--- config.mk ---
export PLATFORM = ihp-sg13g2
export DESIGN_NAME = qbus_cycle_flat
export DESIGN_NICKNAME = d
export VERILOG_FILES = /design/src/rtl/qbus_cycle_if.sv /design/src/rtl/qbus_cycle.sv /design/src/flat_wrapper.sv
export SDC_FILE = /design/constraint.sdc
export NUM_CORES = 1
export LEC_CHECK = 0
export ABC_CLOCK_PERIOD_IN_PS = 3760
export BUFFER_PORTS_ARGS = -buffer_cell sg13g2_buf_4
export CAP_MARGIN = 5
export CORE_UTILIZATION = 60
export DETAILED_ROUTE_END_ITERATION = 16
export PLACE_DENSITY = 0.95
export REMOVE_ABC_BUFFERS = 1
export SYNTH_ARGS = -nofsm -noshare
export SYNTH_HDL_FRONTEND = slang
export SYNTH_SLANG_ARGS = --single-unit
--- constraint.sdc ---
create_clock -name pin_clk -period 3.76 [get_ports pin_clk]
set_input_delay 0.188 -clock pin_clk [delete_from_list [all_inputs] [get_ports pin_clk]]
set_output_delay 0.188 -clock pin_clk [all_outputs]
set_load 0.02 [all_outputs]
--- src/rtl/qbus_cycle_if.sv ---
// rtl/qbus_cycle_if.sv - Q-bus cycle sequencer request/response and bus pin bundle
// All bus signals are active-high; the board's inverting pin drivers sit outside.
interface qbus_cycle_if #(
    parameter int ADDR_WIDTH = 22
);
    logic                   req_stb;
    logic [2:0]             req_op;
    logic [ADDR_WIDTH-1:0]  req_addr;
    logic                   req_bs;
    logic [15:0]            req_data;
    logic                   req_busy;
    logic                   done_stb;
    logic                   done_err;
    logic [15:0]            rd_data;
    logic [15:0]            bus_ad_out;
    logic [ADDR_WIDTH-17:0] bus_ah_out;
    logic                   bus_ad_oe;
    logic                   bus_bs;
    logic [15:0]            bus_ad_in;
    logic                   bus_sync;
    logic                   bus_din;
    logic                   bus_dout;
    logic                   bus_wtbt;
    logic                   bus_iako;
    logic                   bus_rply;

    modport master (
        input  req_stb, req_op, req_addr, req_bs, req_data, bus_ad_in, bus_rply,
        output req_busy, done_stb, done_err, rd_data,
        output bus_ad_out, bus_ah_out, bus_ad_oe, bus_bs,
        output bus_sync, bus_din, bus_dout, bus_wtbt, bus_iako
    );

    modport slave (
        output req_stb, req_op, req_addr, req_bs, req_data, bus_ad_in, bus_rply,
        input  req_busy, done_stb, done_err, rd_data,
        input  bus_ad_out, bus_ah_out, bus_ad_oe, bus_bs,
        input  bus_sync, bus_din, bus_dout, bus_wtbt, bus_iako
    );
endinterface

--- src/rtl/qbus_cycle.sv ---
// rtl/qbus_cycle.sv - Q-bus master cycle sequencer (DATI/DATO/DATOB/DATIO/DATIOB/IAKO)
// One request at a time; all outputs registered, RPLY double-synchronised.
module qbus_cycle #(
    parameter int ADDR_WIDTH = 22,
    parameter int TMO_WIDTH  = 6,
    parameter int SETUP      = 2
) (
    input  logic         pin_clk,
    input  logic         pin_rst,
    qbus_cycle_if.master q
);
    localparam logic [2:0] OP_DATI   = 3'd0;
    localparam logic [2:0] OP_DATO   = 3'd1;
    localparam logic [2:0] OP_DATOB  = 3'd2;
    localparam logic [2:0] OP_DATIO  = 3'd3;
    localparam logic [2:0] OP_DATIOB = 3'd4;
    localparam logic [2:0] OP_IAKO   = 3'd5;
    localparam logic [2:0] SETUP_CNT = 3'(SETUP);
    // Reaching all-ones is detected one count early so the strobe lasts exactly 2^N-1 clocks.
    localparam logic [TMO_WIDTH-1:0] TMO_LAST = {{(TMO_WIDTH-1){1'b1}}, 1'b0};

    typedef enum logic [3:0] {IDLE, ADR, SYN, RD, RDW, WS, WR, WRW, END} state_t;

    state_t                 state_q, state_d;
    logic [2:0]             scnt_q, scnt_d;
    logic [TMO_WIDTH-1:0]   tcnt_q, tcnt_d;
    logic [2:0]             op_q, op_d;
    logic [ADDR_WIDTH-1:0]  addr_q, addr_d;
    logic                   bs_q, bs_d;
    logic [15:0]            data_q, data_d;
    logic                   rply_m_q, rply_m_d;
    logic                   rply_s_q, rply_s_d;
    logic                   req_busy_q, req_busy_d;
    logic                   done_stb_q, done_stb_d;
    logic                   done_err_q, done_err_d;
    logic [15:0]            rd_data_q, rd_data_d;
    logic [15:0]            bus_ad_out_q, bus_ad_out_d;
    logic [ADDR_WIDTH-17:0] bus_ah_out_q, bus_ah_out_d;
    logic                   bus_ad_oe_q, bus_ad_oe_d;
    logic                   bus_bs_q, bus_bs_d;
    logic                   bus_sync_q, bus_sync_d;
    logic                   bus_din_q, bus_din_d;
    logic                   bus_dout_q, bus_dout_d;
    logic                   bus_wtbt_q, bus_wtbt_d;
    logic                   bus_iako_q, bus_iako_d;

    logic go_ws, fin, fin_err, tmo;
    logic is_byte, is_rmw;

    assign is_byte = (op_q == OP_DATOB) || (op_q == OP_DATIOB);
    assign is_rmw  = (op_q == OP_DATIO) || (op_q == OP_DATIOB);

    always_comb begin
        state_d      = state_q;
        scnt_d       = scnt_q;
        tcnt_d       = tcnt_q;
        op_d         = op_q;
        addr_d       = addr_q;
        bs_d         = bs_q;
        data_d       = data_q;
        rply_m_d     = q.bus_rply;
        rply_s_d     = rply_m_q;
        req_busy_d   = req_busy_q;
        done_stb_d   = 1'b0;
        done_err_d   = 1'b0;
        rd_data_d    = rd_data_q;
        bus_ad_out_d = bus_ad_out_q;
        bus_ah_out_d = bus_ah_out_q;
        bus_ad_oe_d  = bus_ad_oe_q;
        bus_bs_d     = bus_bs_q;
        bus_sync_d   = bus_sync_q;
        bus_din_d    = bus_din_q;
        bus_dout_d   = bus_dout_q;
        bus_wtbt_d   = bus_wtbt_q;
        bus_iako_d   = bus_iako_q;
        go_ws        = 1'b0;
        fin          = 1'b0;
        fin_err      = 1'b0;
        tmo          = 1'b0;

        unique case (state_q)
            IDLE, END: begin
                state_d = IDLE;
                if (q.req_stb) begin
                    state_d    = ADR;
                    scnt_d     = 3'd0;
                    op_d       = q.req_op;
                    addr_d     = q.req_addr;
                    bs_d       = q.req_bs;
                    data_d     = q.req_data;
                    req_busy_d = 1'b1;
                    rd_data_d  = 16'h0000;
                end
            end
            ADR: begin
                if (op_q > OP_IAKO) begin
                    fin     = 1'b1;
                    fin_err = 1'b1;
                end else if (op_q == OP_IAKO) begin
                    state_d   = RD;
                    bus_din_d = 1'b1;
                    tcnt_d    = '0;
                end else begin
                    bus_ad_oe_d  = 1'b1;
                    bus_ad_out_d = addr_q[15:0];
                    bus_ah_out_d = addr_q[ADDR_WIDTH-1:16];
                    bus_bs_d     = bs_q;
                    bus_wtbt_d   = (op_q != OP_DATI);
                    if (scnt_q == SETUP_CNT) begin
                        state_d    = SYN;
                        bus_sync_d = 1'b1;
                    end else begin
                        scnt_d = scnt_q + 3'd1;
                    end
                end
            end
            SYN: begin
                if (op_q == OP_DATO || op_q == OP_DATOB) begin
                    go_ws = 1'b1;
                end else begin
                    state_d     = RD;
                    bus_ad_oe_d = 1'b0;
                    bus_din_d   = 1'b1;
                    tcnt_d      = '0;
                end
            end
            RD: begin
                if (rply_s_q) begin
                    state_d    = RDW;
                    rd_data_d  = q.bus_ad_in;
                    bus_din_d  = 1'b0;
                    bus_iako_d = 1'b0;
                    tcnt_d     = '0;
                end else if (tcnt_q == TMO_LAST) begin
                    tmo = 1'b1;
                end else begin
                    tcnt_d     = tcnt_q + 1'b1;
                    bus_iako_d = (op_q == OP_IAKO);
                end
            end
            RDW: begin
                if (!rply_s_q) begin
                    if (is_rmw) go_ws = 1'b1;
                    else        fin   = 1'b1;
                end else if (tcnt_q == TMO_LAST) begin
                    tmo = 1'b1;
                end else begin
                    tcnt_d = tcnt_q + 1'b1;
                end
            end
            WS: begin
                if (scnt_q == SETUP_CNT) begin
                    state_d    = WR;
                    bus_dout_d = 1'b1;
                    tcnt_d     = '0;
                end else begin
                    scnt_d = scnt_q + 3'd1;
                end
            end
            WR: begin
                if (rply_s_q) begin
                    state_d    = WRW;
                    bus_dout_d = 1'b0;
                    tcnt_d     = '0;
                end else if (tcnt_q == TMO_LAST) begin
                    tmo = 1'b1;
                end else begin
                    tcnt_d = tcnt_q + 1'b1;
                end
            end
            WRW: begin
                if (!rply_s_q)               fin    = 1'b1;
                else if (tcnt_q == TMO_LAST) tmo    = 1'b1;
                else                         tcnt_d = tcnt_q + 1'b1;
            end
            default: state_d = IDLE;
        endcase

        // Data phase entry is shared by DATO/DATOB (from SYN) and the RMW ops (from RDW).
        if (go_ws) begin
            state_d      = WS;
            scnt_d       = 3'd1;
            bus_ad_oe_d  = 1'b1;
            bus_ad_out_d = data_q;
            bus_wtbt_d   = is_byte;
        end

        if (fin || tmo) begin
            state_d      = END;
            req_busy_d   = 1'b0;
            done_stb_d   = 1'b1;
            done_err_d   = fin_err | tmo;
            bus_ad_out_d = 16'h0000;
            bus_ah_out_d = '0;
            bus_ad_oe_d  = 1'b0;
            bus_bs_d     = 1'b0;
            bus_sync_d   = 1'b0;
            bus_din_d    = 1'b0;
            bus_dout_d   = 1'b0;
            bus_wtbt_d   = 1'b0;
            bus_iako_d   = 1'b0;
            if (tmo) rd_data_d = 16'h0000;
        end
    end

    always_ff @(posedge pin_clk) begin
        if (pin_rst) begin
            state_q      <= IDLE;
            scnt_q       <= 3'd0;
            tcnt_q       <= '0;
            op_q         <= 3'd0;
            addr_q       <= '0;
            bs_q         <= 1'b0;
            data_q       <= 16'h0000;
            rply_m_q     <= 1'b0;
            rply_s_q     <= 1'b0;
            req_busy_q   <= 1'b0;
            done_stb_q   <= 1'b0;
            done_err_q   <= 1'b0;
            rd_data_q    <= 16'h0000;
            bus_ad_out_q <= 16'h0000;
            bus_ah_out_q <= '0;
            bus_ad_oe_q  <= 1'b0;
            bus_bs_q     <= 1'b0;
            bus_sync_q   <= 1'b0;
            bus_din_q    <= 1'b0;
            bus_dout_q   <= 1'b0;
            bus_wtbt_q   <= 1'b0;
            bus_iako_q   <= 1'b0;
        end else begin
            state_q      <= state_d;
            scnt_q       <= scnt_d;
            tcnt_q       <= tcnt_d;
            op_q         <= op_d;
            addr_q       <= addr_d;
            bs_q         <= bs_d;
            data_q       <= data_d;
            rply_m_q     <= rply_m_d;
            rply_s_q     <= rply_s_d;
            req_busy_q   <= req_busy_d;
            done_stb_q   <= done_stb_d;
            done_err_q   <= done_err_d;
            rd_data_q    <= rd_data_d;
            bus_ad_out_q <= bus_ad_out_d;
            bus_ah_out_q <= bus_ah_out_d;
            bus_ad_oe_q  <= bus_ad_oe_d;
            bus_bs_q     <= bus_bs_d;
            bus_sync_q   <= bus_sync_d;
            bus_din_q    <= bus_din_d;
            bus_dout_q   <= bus_dout_d;
            bus_wtbt_q   <= bus_wtbt_d;
            bus_iako_q   <= bus_iako_d;
        end
    end

    assign q.req_busy   = req_busy_q;
    assign q.done_stb   = done_stb_q;
    assign q.done_err   = done_err_q;
    assign q.rd_data    = rd_data_q;
    assign q.bus_ad_out = bus_ad_out_q;
    assign q.bus_ah_out = bus_ah_out_q;
    assign q.bus_ad_oe  = bus_ad_oe_q;
    assign q.bus_bs     = bus_bs_q;
    assign q.bus_sync   = bus_sync_q;
    assign q.bus_din    = bus_din_q;
    assign q.bus_dout   = bus_dout_q;
    assign q.bus_wtbt   = bus_wtbt_q;
    assign q.bus_iako   = bus_iako_q;
endmodule

--- src/flat_wrapper.sv ---
// flat-port wrapper written by rule: the top's interface ports become plain ports
module qbus_cycle_flat 
#(
    parameter int ADDR_WIDTH = 22,
    parameter int TMO_WIDTH  = 6,
    parameter int SETUP      = 2
)
  (pin_clk, pin_rst, q_req_stb, q_req_op, q_req_addr, q_req_bs, q_req_data, q_bus_ad_in, q_bus_rply, q_req_busy, q_done_stb, q_done_err, q_rd_data, q_bus_ad_out, q_bus_ah_out, q_bus_ad_oe, q_bus_bs, q_bus_sync, q_bus_din, q_bus_dout, q_bus_wtbt, q_bus_iako);
  qbus_cycle_if #(.ADDR_WIDTH(ADDR_WIDTH)) q_i ();
  input  logic pin_clk;
  input  logic pin_rst;
  input wire logic [$bits(q_i.req_stb)-1:0] q_req_stb;
  input wire logic [$bits(q_i.req_op)-1:0] q_req_op;
  input wire logic [$bits(q_i.req_addr)-1:0] q_req_addr;
  input wire logic [$bits(q_i.req_bs)-1:0] q_req_bs;
  input wire logic [$bits(q_i.req_data)-1:0] q_req_data;
  input wire logic [$bits(q_i.bus_ad_in)-1:0] q_bus_ad_in;
  input wire logic [$bits(q_i.bus_rply)-1:0] q_bus_rply;
  output wire logic [$bits(q_i.req_busy)-1:0] q_req_busy;
  output wire logic [$bits(q_i.done_stb)-1:0] q_done_stb;
  output wire logic [$bits(q_i.done_err)-1:0] q_done_err;
  output wire logic [$bits(q_i.rd_data)-1:0] q_rd_data;
  output wire logic [$bits(q_i.bus_ad_out)-1:0] q_bus_ad_out;
  output wire logic [$bits(q_i.bus_ah_out)-1:0] q_bus_ah_out;
  output wire logic [$bits(q_i.bus_ad_oe)-1:0] q_bus_ad_oe;
  output wire logic [$bits(q_i.bus_bs)-1:0] q_bus_bs;
  output wire logic [$bits(q_i.bus_sync)-1:0] q_bus_sync;
  output wire logic [$bits(q_i.bus_din)-1:0] q_bus_din;
  output wire logic [$bits(q_i.bus_dout)-1:0] q_bus_dout;
  output wire logic [$bits(q_i.bus_wtbt)-1:0] q_bus_wtbt;
  output wire logic [$bits(q_i.bus_iako)-1:0] q_bus_iako;
  assign q_i.req_stb = q_req_stb;
  assign q_i.req_op = q_req_op;
  assign q_i.req_addr = q_req_addr;
  assign q_i.req_bs = q_req_bs;
  assign q_i.req_data = q_req_data;
  assign q_i.bus_ad_in = q_bus_ad_in;
  assign q_i.bus_rply = q_bus_rply;
  assign q_req_busy = q_i.req_busy;
  assign q_done_stb = q_i.done_stb;
  assign q_done_err = q_i.done_err;
  assign q_rd_data = q_i.rd_data;
  assign q_bus_ad_out = q_i.bus_ad_out;
  assign q_bus_ah_out = q_i.bus_ah_out;
  assign q_bus_ad_oe = q_i.bus_ad_oe;
  assign q_bus_bs = q_i.bus_bs;
  assign q_bus_sync = q_i.bus_sync;
  assign q_bus_din = q_i.bus_din;
  assign q_bus_dout = q_i.bus_dout;
  assign q_bus_wtbt = q_i.bus_wtbt;
  assign q_bus_iako = q_i.bus_iako;
  qbus_cycle #(.ADDR_WIDTH(ADDR_WIDTH), .TMO_WIDTH(TMO_WIDTH), .SETUP(SETUP)) u_core (.pin_clk(pin_clk), .pin_rst(pin_rst), .q(q_i));
endmodule
=== Yosys cells after proc, flatten, opt, wreduce, memory -nomap -nowiden ===
Index checks and enable logic that the tools add are counted.

* Muxes and demuxes: 67
* Reductions and logical operators: 34
* Magnitude comparators: 1
* Add/subtract/negate cells: 2
* Bitwise gates (word level): 5
* Equality and inequality tests: 44

{| class="wikitable"
|+ Operators by type and width
! cell !! count
|-
| 16-bit 2-to-1 mux || 8
|-
| 6-bit 2-to-1 mux || 7
|-
| 4-bit 2-to-1 mux || 9
|-
| 16-bit one-hot mux with 2 select lines || 1
|-
| 6-bit one-hot mux with 5 select lines || 1
|-
| 1-bit 2-to-1 mux || 29
|-
| 4-bit one-hot mux with 7 select lines || 1
|-
| 7-bit AND reduction || 3
|-
| 2-bit by 1-bit != test with 1-bit output, second input constant || 9
|-
| 4-bit by 3-bit equality test with 1-bit output, second input constant || 4
|-
| 4-bit by 1-bit != test with 1-bit output, second input constant || 4
|-
| 4-bit AND reduction || 4
|-
| 3-bit by 1-bit != test with 1-bit output, second input constant || 5
|-
| 3-bit 2-to-1 mux || 4
|-
| 3-bit by 2-bit != test with 1-bit output, second input constant || 4
|-
| 3-bit nonzero test || 4
|-
| 2-bit OR reduction || 6
|-
| 3-bit by 2-bit equality test with 1-bit output, second input constant || 3
|-
| 3-bit one-hot mux with 3 select lines || 1
|-
| 3-bit AND reduction || 3
|-
| 4-bit by 2-bit equality test with 1-bit output, second input constant || 2
|-
| 2-bit != test, second input constant || 4
|-
| 4-bit by 3-bit != test with 1-bit output, second input constant || 2
|-
| 1-bit one-hot mux with 2 select lines || 4
|-
| other kinds (21) || 31
|}

* Flip-flop bits (word level): 105
* Word-level logic and storage cells: 178
* Output and inout port bits: 48
* Input port bits: 62

=== Logic depth before layout (Yosys ltp) ===
Gate-level depths: netlist of the first run.

* Word-level depth: 8
* Gate-level depth with buffers: 9
* Depth with buffers taken out: 6

=== Worst setup path before layout of the first run ===
No wires, ideal clock.

* Path type: reg2reg
* Start: register u_core.state_q[2]
* End: register u_core.state_q[2]
* Data arrival time: 1.051 ns
* Period minus slack after synthesis: 1.189 ns
* Required time: 3.622 ns
* Library setup time: 0.138 ns
* Path slack: 2.571 ns
* Buffers on the path: 3
* Cell stages (with the launch flop): 10
* Cells stage by stage: dfrbpq_1 > buf_8 > nor2b_2 > nand3b_1 > a21oi_2 > or2_1 > buf_8 > buf_16 > o21ai_1 > a221oi_1

* Word-level cells in the longest chain between the ends: 5
* Elaborated cells on any way between the ends: 27
* Those cells by class: 15 x eq/ne; 5 x mux; 7 x reduce/logical

{| class="wikitable"
|+ RTL lines
! what !! line !! text
|-
| start, declared || qbus_cycle.sv:24 || <nowiki>state_t state_q, state_d;</nowiki>
|-
| start signal, assigned || qbus_cycle.sv:231 || <nowiki>state_q <= state_d;</nowiki>
|-
| branches (longest 5 deep; another with 7-bit AND reduction) || - ||
|}

Parallel ways; which one is timed is not known.
A chain may end at the register's enable or synchronous reset.

=== Worst setup path after layout of the first run ===
* Start: register u_core.state_q[0]
* End: register u_core.bus_ad_out_q[2], in the netlist u_core.q.bus_ad_out[2]

* Word-level cells in the longest chain between the ends: 5
* Elaborated cells on any way between the ends: 18
* Those cells by class: 8 x eq/ne; 4 x mux; 6 x reduce/logical

{| class="wikitable"
|+ RTL lines
! what !! line !! text
|-
| 4-bit by 2-bit equality test with 1-bit output or 4-bit by 3-bit equality test with 1-bit output (tied branches) || qbus_cycle.sv:81 || <nowiki>unique case (state_q)</nowiki>
|-
| 2-bit OR reduction (no source line) || - ||
|-
| 1-bit one-hot mux with 2 select lines || qbus_cycle.sv:81 ||
|-
| 1-bit logical OR || qbus_cycle.sv:188 || <nowiki>if (fin || tmo) begin</nowiki>
|-
| 2-bit OR reduction (no source line) || - ||
|-
| end signal, assigned || qbus_cycle.sv:244 || <nowiki>bus_ad_out_q <= bus_ad_out_d;</nowiki>
|-
| end, declared || qbus_cycle.sv:37 || <nowiki>logic [15:0] bus_ad_out_q, bus_ad_out_d;</nowiki>
|}

Several ways; a longest one is shown, not always the timed one.

==> results of run 1 <==
cell usage after synthesis, drive strengths merged:
master,number,area share [%]
nor2b,13,1.3
a22oi,5,0.56
inv,8,0.45
nand2,129,9.7
mux2,17,3.2
and3,4,0.52
nand4,5,0.56
or3,6,0.78
a221oi,3,0.45
buf,53,6.6
a21oi,93,8.7
tiehi,1,0.074
and2,6,0.56
a21o,5,0.65
o21ai,19,1.8
xor2,1,0.15
xnor2,2,0.30
nand3b,4,0.52
nor2,51,3.8
nor3,25,2.5
dfrbpq,105,53
nand3,26,2.4
or2,6,0.56
nor4,4,0.56
nand2b,8,0.74
kinds of logic (layout without fill, tap and decap cells):
kind of cell / after synthesis / count (layout) / share of synthesized area [%]
buffers and inverters: 61 / 209 / 7.04
xor gates and xnor gates: 3 / 3 / 0.446
other: 1 / 105 / 0.0743
muxes: 17 / 17 / 3.16
AOI/OAI and AO/OA: 125 / 125 / 12.2
DFF: 105 / 105 / 52.6
and+or+nand+nor: 287 / 287 / 24.5
state kept, by name, summed over array words and instances (netlist names):
register / flops
u_core.q.bus_wtbt: 1
u_core.q.bus_ad_oe: 1
u_core.rply_m_q: 1
u_core.rply_s_q: 1
u_core.state_q: 4
u_core.q.req_busy: 1
u_core.q.bus_dout: 1
u_core.q.bus_bs: 1
u_core.q.bus_din: 1
u_core.q.bus_ah_out: 6
u_core.tcnt_q: 6
u_core.q.done_err: 1
u_core.q.bus_iako: 1
u_core.q.done_stb: 1
u_core.q.rd_data: 16
u_core.q.bus_ad_out: 16
u_core.q.bus_sync: 1
u_core.bs_q: 1
u_core.op_q: 3
u_core.scnt_q: 3
u_core.data_q: 16
u_core.addr_q: 22
cell usage in the layout, fill, tap and decap left out, types with 8 or more instances in the layout:
cell type and count:
nand2b_1 8, nor2_1 50, nor3_1 23, o21ai_1 19, mux2_1 17, dlygate4sd3_1 16, dfrbpq_1 105, nand3_1 26
nand2_1 127, inv_1 15, nor2b_1 10, tiehi 105, buf_1 52, buf_8 16, a21oi_1 91, buf_4 110
worst register-to-register path, delay by kind of cell (launching register included):
kind                   cells  stage delay (ps)
DFF                        1              250
buffers and inverters      3              630
AOI/OAI and AO/OA          1              130
and+or+nand+nor            4              650
muxes                      1              200
through the flow:
stage | hold WS (ps) | power (W) | area [sq um]
floorplan | 241 | 0.00221 | 9880
global placement | 256 | 0.00245 | 11800
detailed placement | 272 | 0.00249 | 11800
CTS | 1.36 | 0.00310 | 12300
global route | -25.5 | 0.00325 | 12500
finish | 6.22 | 0.00313 | 12500
metal layers:
layer / part of all wire (%) / routed length, microns
Metal5: 0.030 / 7
Metal4: 11 / 2510
Metal3: 36 / 8400
Metal2: 53 / 12200
power groups by stage:
| stage | Clock, W | Combinational, W | Sequential [W] |
|---|---|---|---|
| 2_1_floorplan | 0 | 0.000402 | 0.00181 |
| 3_3_place_gp | 0 | 0.000664 | 0.00179 |
| 3_5_place_dp | 0 | 0.000696 | 0.00179 |
| 4_1_cts | 0.000609 | 0.000712 | 0.00178 |
| 5_1_grt | 0.000649 | 0.000811 | 0.00179 |
| 6_report | 0.000605 | 0.000745 | 0.00178 |
how the worst max path moves through the flow:
stage | from | endpoint | slack, ps
6_report | u_core.state_q[0] | u_core.q.bus_ad_out[2] | 1770
5_1_grt | u_core.state_q[0] | u_core.q.bus_ad_out[2] | 1590
3_5_place_dp | u_core.state_q[0] | u_core.q.bus_ad_out[5] | 1870
3_3_place_gp | u_core.state_q[0] | u_core.q.bus_ad_out[12] | 2070
4_1_cts | u_core.state_q[0] | u_core.q.bus_ad_out[2] | 1810
2_1_floorplan | u_core.state_q[0] | u_core.q.rd_data[0] | 1840
final cells by class:
class                      count  area [sq um]  share of cell area, %
sequential                   105          5140                   41.0
multi-input combinational    432          3930                   31.4
timing repair buffer         177          2220                   17.7
tie                          105           762                   6.08
clock buffer                  17           392                   3.13
inverter                       8          43.5                  0.347
clock inverter                 7          38.1                  0.304
==> reports/metrics.csv, run 1 <==
metric,value,unit
I/O Buffers,109,
vias post-DR,5262,
post-CTS sizing,0,
Syn Area/Cell,16.3,sq um
Sw Share,25.4,%
initial drt markers,635,
DP Cell Count,811,
Hold Startpoint,q_req_addr[19],
status,finished with violations,
failing checks,max-fanout violations,
Netlist cell types,35,
first-pass GRT wire length,34.6,mm
Rel. slew slack,83.4,%
routed len/inst,27.2,microns
final hold violation count,0,
Cell Pwr Density,250,nW/um^2
cell mode on critical path,buf_1,
CTS Buf Count,17,
LEAKAGE,311,nW
register bit total from synthesis,105,
Initial Util,61.6,%
CTS Sinks,105,
number of global-route vias before repair,5092,
Hold Path End,u_core.addr_q[19],
fin util,79.0,%
Peak supply drop,4090,uV
core area,15900,sq um
setup ws final,1770,ps
NumNets Final,908,
grt Metal3 use,14.9,%
hold buffers post-CTS,1,
fin crit period,1990,ps
worst hold path type,in2reg,
pins over their fanout limit,1,
IO Count,110,
Worst-path clk slew,40,ps
Post-CTS Setup Bufs,0,
combinational power share,23.8,%
DP HPWL,16.6,mm
TritonRoute pass-1 iters,5,
CTS tree,done,
DRC Markers,0,
GP Congestion,0.539,
share of layout cells above drive strength 1,16.1,%
GR Overflow Total,0,
Worst-Margin Slew,415,ps
Root Buffer,buf_4,
crit-path max FO,8,
die span in y,163,microns
final WL,23.2,mm
post-synthesis instance total,599,
R2R Path End,u_core.q.bus_ad_out[2],
Setup WS pre-CTS,1870,ps
initial antenna violation count,0,
area of the die,26400,sq um
Setup CP Type,reg2reg,
crit end category,register,
setup tns final,0,ps
Reg power frac,56.8,%
Crit-path slowest cell,nor2b_1,
Chip Width,163,microns
Metal4 Use GR,1.46,%
Yosys warning count,1,
RSZ-0062 raised after global routing,no,
final cell count without fillers,851,
Tapcells,0,
Clock Latency Late Sink,350,ps
post-synthesis instance area,9770,sq um
clock power share,19.3,%
endpoints failing setup,0,
post-route ant nets,0,
n_diodes,0,
sequential share of the synthesized area,52.6,%
CP bufs+invs,3,
"delay-heaviest family, CP",simple AND/OR/NAND/NOR gates,
GRT Total Usage,11.6,%
std cell rows,33,
ratio of final minimum period to clock period,52.9,%
r2r worst-path depth,9,
"critical path, cell by cell","buf_1, nor2b_1, nand2_2, a21oi_2, buf_1, buf_1, mux2_1, nor2_1, nor3_1",
max cap viols,0,
Max stage delay on crit path,350,ps
Via density,6.18,
startpoint types,register,
area grow syn2layout,28.3,%
Clock Skew,13.7,ps
filler cell count,567,
Psw,0.000796,W
P_int,0.00233,W
Clock Path Buffers,2,
GR Layer Usage Metal2,32.1,%
Pins Over Slew Limit,0,
FF-to-FF setup slack,1770,ps
largest net degree at the start of global routing,17,
H-tree Lvls,4,
busiest layer in global routing,Metal2,
Worst Hold Depth,3,
top achievable clock speed,502,MHz
reg-to-reg startpoint,u_core.state_q[0],
WP data required,3980,ps
CP Depth,9,
Worst EP arrival,2210,ps
No activity file was read; power rests on OpenSTA's default activity.
==> inputs of run 2 (changes only) <==
--- a/config.mk
+++ b/config.mk
@@ -5,12 +5,13 @@
 export SDC_FILE = /design/constraint.sdc
 export NUM_CORES = 1
 export LEC_CHECK = 0
-export ABC_CLOCK_PERIOD_IN_PS = 3760
+export ABC_AREA = 1
+export ABC_CLOCK_PERIOD_IN_PS = 1800
 export BUFFER_PORTS_ARGS = -buffer_cell sg13g2_buf_4
 export CAP_MARGIN = 5
-export CORE_UTILIZATION = 60
+export CORE_UTILIZATION = 51
 export DETAILED_ROUTE_END_ITERATION = 16
-export PLACE_DENSITY = 0.95
+export PLACE_DENSITY = 0.88
 export REMOVE_ABC_BUFFERS = 1
 export SYNTH_ARGS = -nofsm -noshare
 export SYNTH_HDL_FRONTEND = slang
==> constraint.sdc (replaced) <==
create_clock -name pin_clk -period 1.8 [get_ports pin_clk]
set_input_delay 0.09 -clock pin_clk [delete_from_list [all_inputs] [get_ports pin_clk]]
set_output_delay 0.09 -clock pin_clk [all_outputs]
set_load 0.02 [all_outputs]
==> run 2 against run 1 <==
  * The flow still finishes with violations (max-fanout violations)
  * Final area increased by 7.5%
  * Wire length decreased by 13%
  * Worst setup slack got worse by 1500 ps
  * Global-route usage decreased by 2.4 points
  * Clock skew decreased by 1.8 ps
  * Critical path depth increased by 2
  * Critical endpoint is now u_core.q.bus_ad_out[4]
  * Largest cell class unchanged
==> reports/metrics.csv, run 2 <==
metric,value,unit,change
post-synthesis instance area,10100,sq um,+3.7%
CP bufs+invs,4,,+1
DP HPWL,15.5,mm,-6.4%
failing checks,max-fanout violations,,
reg-to-reg startpoint,u_core.state_q[0],,
NumNets Final,989,,+8.9%
cell mode on critical path,nand2_1,,
post-CTS sizing,0,,unchanged
crit-path max FO,8,,unchanged
Crit-path slowest cell,dfrbpq_1,,
CP Depth,11,,+2
Syn Area/Cell,15.4,sq um,-5.6%
final cell count without fillers,932,,+9.5%
die span in y,176,microns,+8.2%
fin crit period,1510,ps,-485 ps
Via density,5.21,,-16%
pins over their fanout limit,1,,unchanged
post-synthesis instance total,658,,+9.8%
initial drt markers,329,,-48%
most frequent cells in the layout,"133 x nor2_1, 109 x buf_4, 105 x dfrbpq_1, 105 x tiehi, 73 x a21oi_1",,
DRC Markers,0,,unchanged
n_diodes,0,,unchanged
GP Congestion,0.507,,-6.0%
Max stage delay on crit path,250,ps,-100 ps
CTS Buf Count,17,,unchanged
startpoint types,register,,
CTS tree,done,,
area grow syn2layout,32.9,%,
std cell rows,36,,+9.1%
endpoints failing setup,0,,unchanged
Worst-path clk slew,30,ps,about the same
WP data required,1970,ps,-2010 ps
"most common cell after layout, fill and taps aside",nor2_1,,
critical path startpoint,u_core.state_q[0],,
Synth top area share,50.8,%,-1.9 points
LEAKAGE,452,nW,+46%
Tapcells,0,,unchanged
cell type with the largest total area after synthesis,dfrbpq_1,,
first-pass GRT wire length,32.8,mm,-5.1%
Setup CP Type,reg2reg,,
register bit total from synthesis,105,,unchanged
share of layout cells above drive strength 1,20.6,%,+4.5 points
Synth area leaders,"dfrbpq_1 51%, nor2_1 9.5%, a21oi_1 6.5%",,
Worst EP arrival,1670,ps,-540 ps
crit end category,register,,
post-route ant nets,0,,unchanged
Largest register FFs,22,,unchanged
fin util,70.4,%,-8.6 points
routed len/inst,21.7,microns,-20%
r2r worst-path depth,11,,+2
Yosys warning count,1,,unchanged
R2R Path End,u_core.q.bus_ad_out[4],,
worst setup path endpoint,u_core.q.bus_ad_out[4],,
number of global-route vias before repair,5166,,+1.5%
GRT Total Usage,9.15,%,-2.4 points
H-tree Lvls,4,,unchanged
"critical path, cell by cell","nand2_1, inv_1, nand2_1, nand2_1, inv_1, nor2_1, nand2_1, nand4_1, buf_2, buf_1, nor2_1",,
initial antenna violation count,0,,unchanged
Cell Pwr Density,578,nW/um^2,+130%
setup ws final,294,ps,-1480 ps
vias post-DR,4852,,-7.8%
FF-to-FF setup slack,290,ps,-1480 ps
Chip Width,176,microns,+8.2%
max cap viols,0,,unchanged
area of the die,31000,sq um,+17%
IO Count,110,,unchanged
top post-synthesis cells by count,"133 x nor2_1, 105 x dfrbpq_1, 73 x a21oi_1, 61 x inv_1, 58 x nand2_1",,
Clock Latency Late Sink,300,ps,-50 ps
Netlist cell types,29,,-17%
TritonRoute pass-1 iters,4,,-1
"delay-heaviest family, CP",simple AND/OR/NAND/NOR gates,,
CTS Sinks,105,,unchanged
Rel. slew slack,87.7,%,+4.3 points
top-count cell post-synth,nor2_1,,
Pins Over Slew Limit,0,,unchanged
total power,0.00778,W,+150%
largest net degree at the start of global routing,17,,unchanged
Peak supply drop,24500,uV,+500%
top achievable clock speed,664,MHz,+32%
status,finished with violations,,
Clock Path Buffers,2,,unchanged
ratio of final minimum period to clock period,83.7,%,+31 points
Top reg by flops,u_core.addr_q,,
Clock Skew,11.8,ps,-1.85 ps
final hold violation count,0,,unchanged
Setup WS pre-CTS,330,ps,-1540 ps
Initial Util,52.9,%,-8.6 points
Root Buffer,buf_8,,
GR Overflow Total,0,,unchanged
Main synth FF type,dfrbpq_1,,
worst hold path type,in2reg,,
I/O Buffers,109,,unchanged
DP Cell Count,885,,+9.1%
RSZ-0062 raised after global routing,no,,
core area,19100,sq um,+21%
final WL,20.2,mm,-13%
Worst-Margin Slew,308,ps,-108 ps
sequential share of the synthesized area,50.8,%,-1.9 points
## run 2: worst min-delay path, delay by kind of cell
kind	cells	cell delay (ps)
buffers and inverters	1	60
AOI/OAI and AO/OA	2	130
## run 2: repair_timing
| action | 4_1_cts | 5_1_grt |
|---|---|---|
| hold endpoints to repair | 25 | 1 |
| setup buffers | 0 | 0 |
| hold buffers | 22 | 1 |
## run 2: worst min path at each step
stage                   start                end  slack [ps]  cells after the start
6_report       q_req_data[15]  u_core.data_q[15]          20                      3
3_5_place_dp       q_bus_rply    u_core.rply_m_q         250                      2
3_3_place_gp       q_bus_rply    u_core.rply_m_q         250                      2
4_1_cts        q_req_data[10]  u_core.data_q[10]           2                      3
5_1_grt         q_req_addr[7]   u_core.addr_q[7]           4                      3
2_1_floorplan         pin_rst  u_core.q.done_err         140                      1
## run 2: report_power, final
part / total, W / internal (W) / switching (W)
Sequential: 0.00391 / 0.00376 / 0.000158
Combinational: 0.00185 / 0.000684 / 0.00117
Clock: 0.00201 / 0.00134 / 0.000673
Total: 0.00778 / 0.00578 / 0.00200
## run 2: cell families after synthesis
family                 share of synthesized area (%)
AO/OA/AOI/OAI                                   13.0
AND/OR/NAND/NOR                                 23.6
buffers and inverters                           8.99
flip-flops                                      50.8
XOR/XNOR                                       0.716
multiplexers                                    2.86
other                                         0.0716
## run 2: layer usage
layer	routed length, microns	GRT usage (%)
Metal5	27	0
Metal3	8710	13.6
Metal2	10700	24.0
Metal4	828	0.219
## run 2: stage by stage
stage	setup TNS (ps)	hold WS (ps)	cell area [sq um]
final	0	15.3	13500
after global placement	0	248	12300
after detailed placement	0	250	12300
after CTS	0	1.82	13500
after floorplan	-54830	143	10400
after global routing	0	4.12	13500
## run 2: final cells by class
class	count	area (sq um)
Inverter	67	379
Timing Repair Buffer	182	2330
Multi-Input combinational cell	449	4070
Sequential cell	105	5140
Fill cell	890	5670
Clock buffer	17	749
Clock inverter	7	38.1
Tie cell	105	762
==> inputs of run 3 (changes only) <==
--- a/config.mk
+++ b/config.mk
@@ -6,7 +6,7 @@
 export NUM_CORES = 1
 export LEC_CHECK = 0
 export ABC_AREA = 1
-export ABC_CLOCK_PERIOD_IN_PS = 1800
+export ABC_CLOCK_PERIOD_IN_PS = 1250
 export BUFFER_PORTS_ARGS = -buffer_cell sg13g2_buf_4
 export CAP_MARGIN = 5
 export CORE_UTILIZATION = 51
==> constraint.sdc (replaced) <==
create_clock -name pin_clk -period 1.25 [get_ports pin_clk]
set_input_delay 0.0625 -clock pin_clk [delete_from_list [all_inputs] [get_ports pin_clk]]
set_output_delay 0.0625 -clock pin_clk [all_outputs]
set_load 0.02 [all_outputs]
==> run 3 against run 2 <==
  * The flow finishes with violations (max-fanout violations, negative setup slack)
  * Wire length up 5.7%
  * Final area rose by 6.1%
  * Global-route usage is 0.14 points higher
  * Final cell count increased by 6.3%
  * Power rose by 49%
  * Via count increased by 6.0%
  * First-iteration DRC count fell by 0.61%
  * Register-to-register slack got worse by 310 ps
  * Clock power is 44% higher
  * Worst setup slack got worse by 310 ps
  * Die area did not move
  * Critical path type unchanged
  * Critical endpoint is now u_core.q.bus_ad_out[8]
==> reports/metrics.csv, run 3 (synthesized netlist as in run 2, its figures left out) <==
metric,value,unit,change
die span in y,176,microns,unchanged
largest net degree at the start of global routing,17,,unchanged
final WL,21.4,mm,+5.7%
Highest Signal Layer,Metal4,,
area of the die,31000,sq um,unchanged
Psw,0.00298,W,+49%
endpoints failing setup,8,,+8
NumNets Final,1048,,+6.0%
area of the multi-input gates,4100,sq um,+0.76%
Largest register FFs,22,,unchanged
CTS Sinks,105,,unchanged
Max stage delay on crit path,210,ps,-40 ps
Cell Pwr Density,812,nW/um^2,+41%
Worst-path clk slew,30,ps,about the same
Via density,5.19,,-0.33%
WL Metal3,8.48,mm,-2.7%
share of layout cells above drive strength 1,24.3,%,+3.7 points
Hold Slack,52.2,ps,+36.9 ps
n_diodes,0,,unchanged
Clock Skew,12.6,ps,+0.793 ps
fin crit period,1260,ps,-242 ps
I/O Buffers,109,,unchanged
post-route ant nets,0,,unchanged
placed cell areas,12500,sq um,+1.5%
ratio of final minimum period to clock period,101,%,+17 points
vias post-DR,5142,,+6.0%
Metal2 WL,11.8,mm,+11%
GP Congestion,0.508,,+0.16%
"critical path, cell by cell","inv_4, nor2_2, nand2_2, nand2_2, inv_1, nor2_1, nand2_1, nand4_1, buf_4, buf_4, nor2_1",,
"most common cell after layout, fill and taps aside",nor2_1,,
Top reg by flops,u_core.addr_q,,
setup tns final,-46.8,ps,-46.8 ps
GRT Total Usage,9.30,%,+0.14 points
Worst EP arrival,1440,ps,-230 ps
top achievable clock speed,791,MHz,+19%
crit end category,register,,
initial drt markers,327,,-0.61%
TritonRoute pass-1 iters,4,,unchanged
IO Count,110,,unchanged
worst hold path type,in2reg,,
RSZ-0062 raised after global routing,yes,,
Crit-path slowest cell,dfrbpq_2,,
number of global-route vias before repair,5058,,-2.1%
Reg power frac,48.7,%,-1.6 points
pins over their fanout limit,1,,unchanged
initial antenna violation count,0,,unchanged
Sw Share,25.7,%,-0.029 points
register area,5160,sq um,+0.28%
WP data required,1430,ps,-540 ps
Rel. slew slack,90.9,%,+3.1 points
Pins Over Slew Limit,0,,unchanged
failing checks,"max-fanout violations, negative setup slack",,
routed len/inst,21.6,microns,-0.61%
status,finished with violations,,
setup ws final,-14.4,ps,-308 ps
Worst-Margin Slew,229,ps,-78.6 ps
H-tree Lvls,4,,unchanged
DR WL Metal4,1.07,mm,+29%
Chip Width,176,microns,unchanged
Setup CP Type,reg2reg,,
std cell rows,36,,unchanged
DRC Markers,0,,unchanged
max cap viols,0,,unchanged
first-pass GRT wire length,33.4,mm,+1.5%
GR Overflow Total,0,,unchanged
LEAKAGE,423,nW,-6.5%
Peak supply drop,39800,uV,+62%
final hold violation count,0,,unchanged
area grow syn2layout,41.0,%,
CTS Buf Count,17,,unchanged
CTS tree,done,,
core area,19100,sq um,unchanged
Initial Util,52.9,%,unchanged
design area,14300,sq um,+6.1%
Root Buffer,buf_8,,
combinational power share,26.3,%,+2.5 points
crit-path max FO,8,,unchanged
filler cell count,800,,-10%
most frequent cells in the layout,"131 x nor2_1, 120 x buf_4, 105 x tiehi, 97 x dfrbpq_1, 72 x a21oi_1",,
P_int,0.00863,W,+49%
Setup WS pre-CTS,-36.6,ps,-366 ps
DP HPWL,15.5,mm,-0.32%
Clock Latency Late Sink,300,ps,about the same
Clock Path Buffers,2,,unchanged
clock power share,25.0,%,-0.9 points
total power,0.0116,W,+49%
startpoint types,register,,
Tapcells,0,,unchanged
## run 3: power by group through the flow
stage               Sequential (W)  Clock (W)  Combinational [W]
floorplan                  0.00569          0            0.00159
global placement           0.00566          0            0.00261
detailed placement         0.00568          0            0.00268
CTS                        0.00564    0.00295            0.00284
global route               0.00569    0.00309            0.00338
finish                     0.00565    0.00290            0.00306
## run 3: final timing paths
| path | start | end | slack, ps | cells past startpoint |
|---|---|---|---|---|
| hold reg to reg | u_core.rply_m_q | u_core.rply_s_q | 270 | 1 |
| hold / removal | q_req_op[0] | u_core.op_q[0] | 50 | 3 |
| setup reg to reg | u_core.state_q[2] | u_core.q.bus_ad_out[8] | -10 | 11 |
| setup / recovery | u_core.state_q[2] | u_core.q.bus_ad_out[8] | -10 | 11 |
## run 3: worst max-delay path, delay by kind of cell (launching register included)
kind	cells	cell delay, ps
buffers and inverters	4	340
flip-flops	1	210
AND/OR/NAND/NOR	7	600
## run 3: routing by layer
metal	vias to the layer above	global-route usage (%)
Metal5	-	0
Metal4	0	0.146
Metal3	161	13.3
Metal2	2232	25.1
Metal1	2749	-
## run 3: repair_timing
item | 4_1_cts | 5_1_grt
pin swaps | 1 | 8
endpoints found under the hold margin | 44 | 2
hold buffers | 41 | 2
setup endpoints to repair | 22 | 66
setup buffers | 3 | 21
gates cloned | 0 | 0
resized for setup | 8 | 34
## run 3: final cells by class
cell class | instances | share of cell area, %
clock buffer | 17 | 5.24
clock inverter | 7 | 0.267
inverter | 67 | 2.69
multi-input combinational | 449 | 28.7
sequential | 105 | 36.1
tie | 105 | 5.33
timing repair buffer | 241 | 21.7
## run 3: stage by stage
stage	instances	utilization, %
after floorplan	726	-
after global placement	900	65.3
after detailed placement	900	65.3
after CTS	968	73.1
after global routing	991	74.7
final	991	74.7
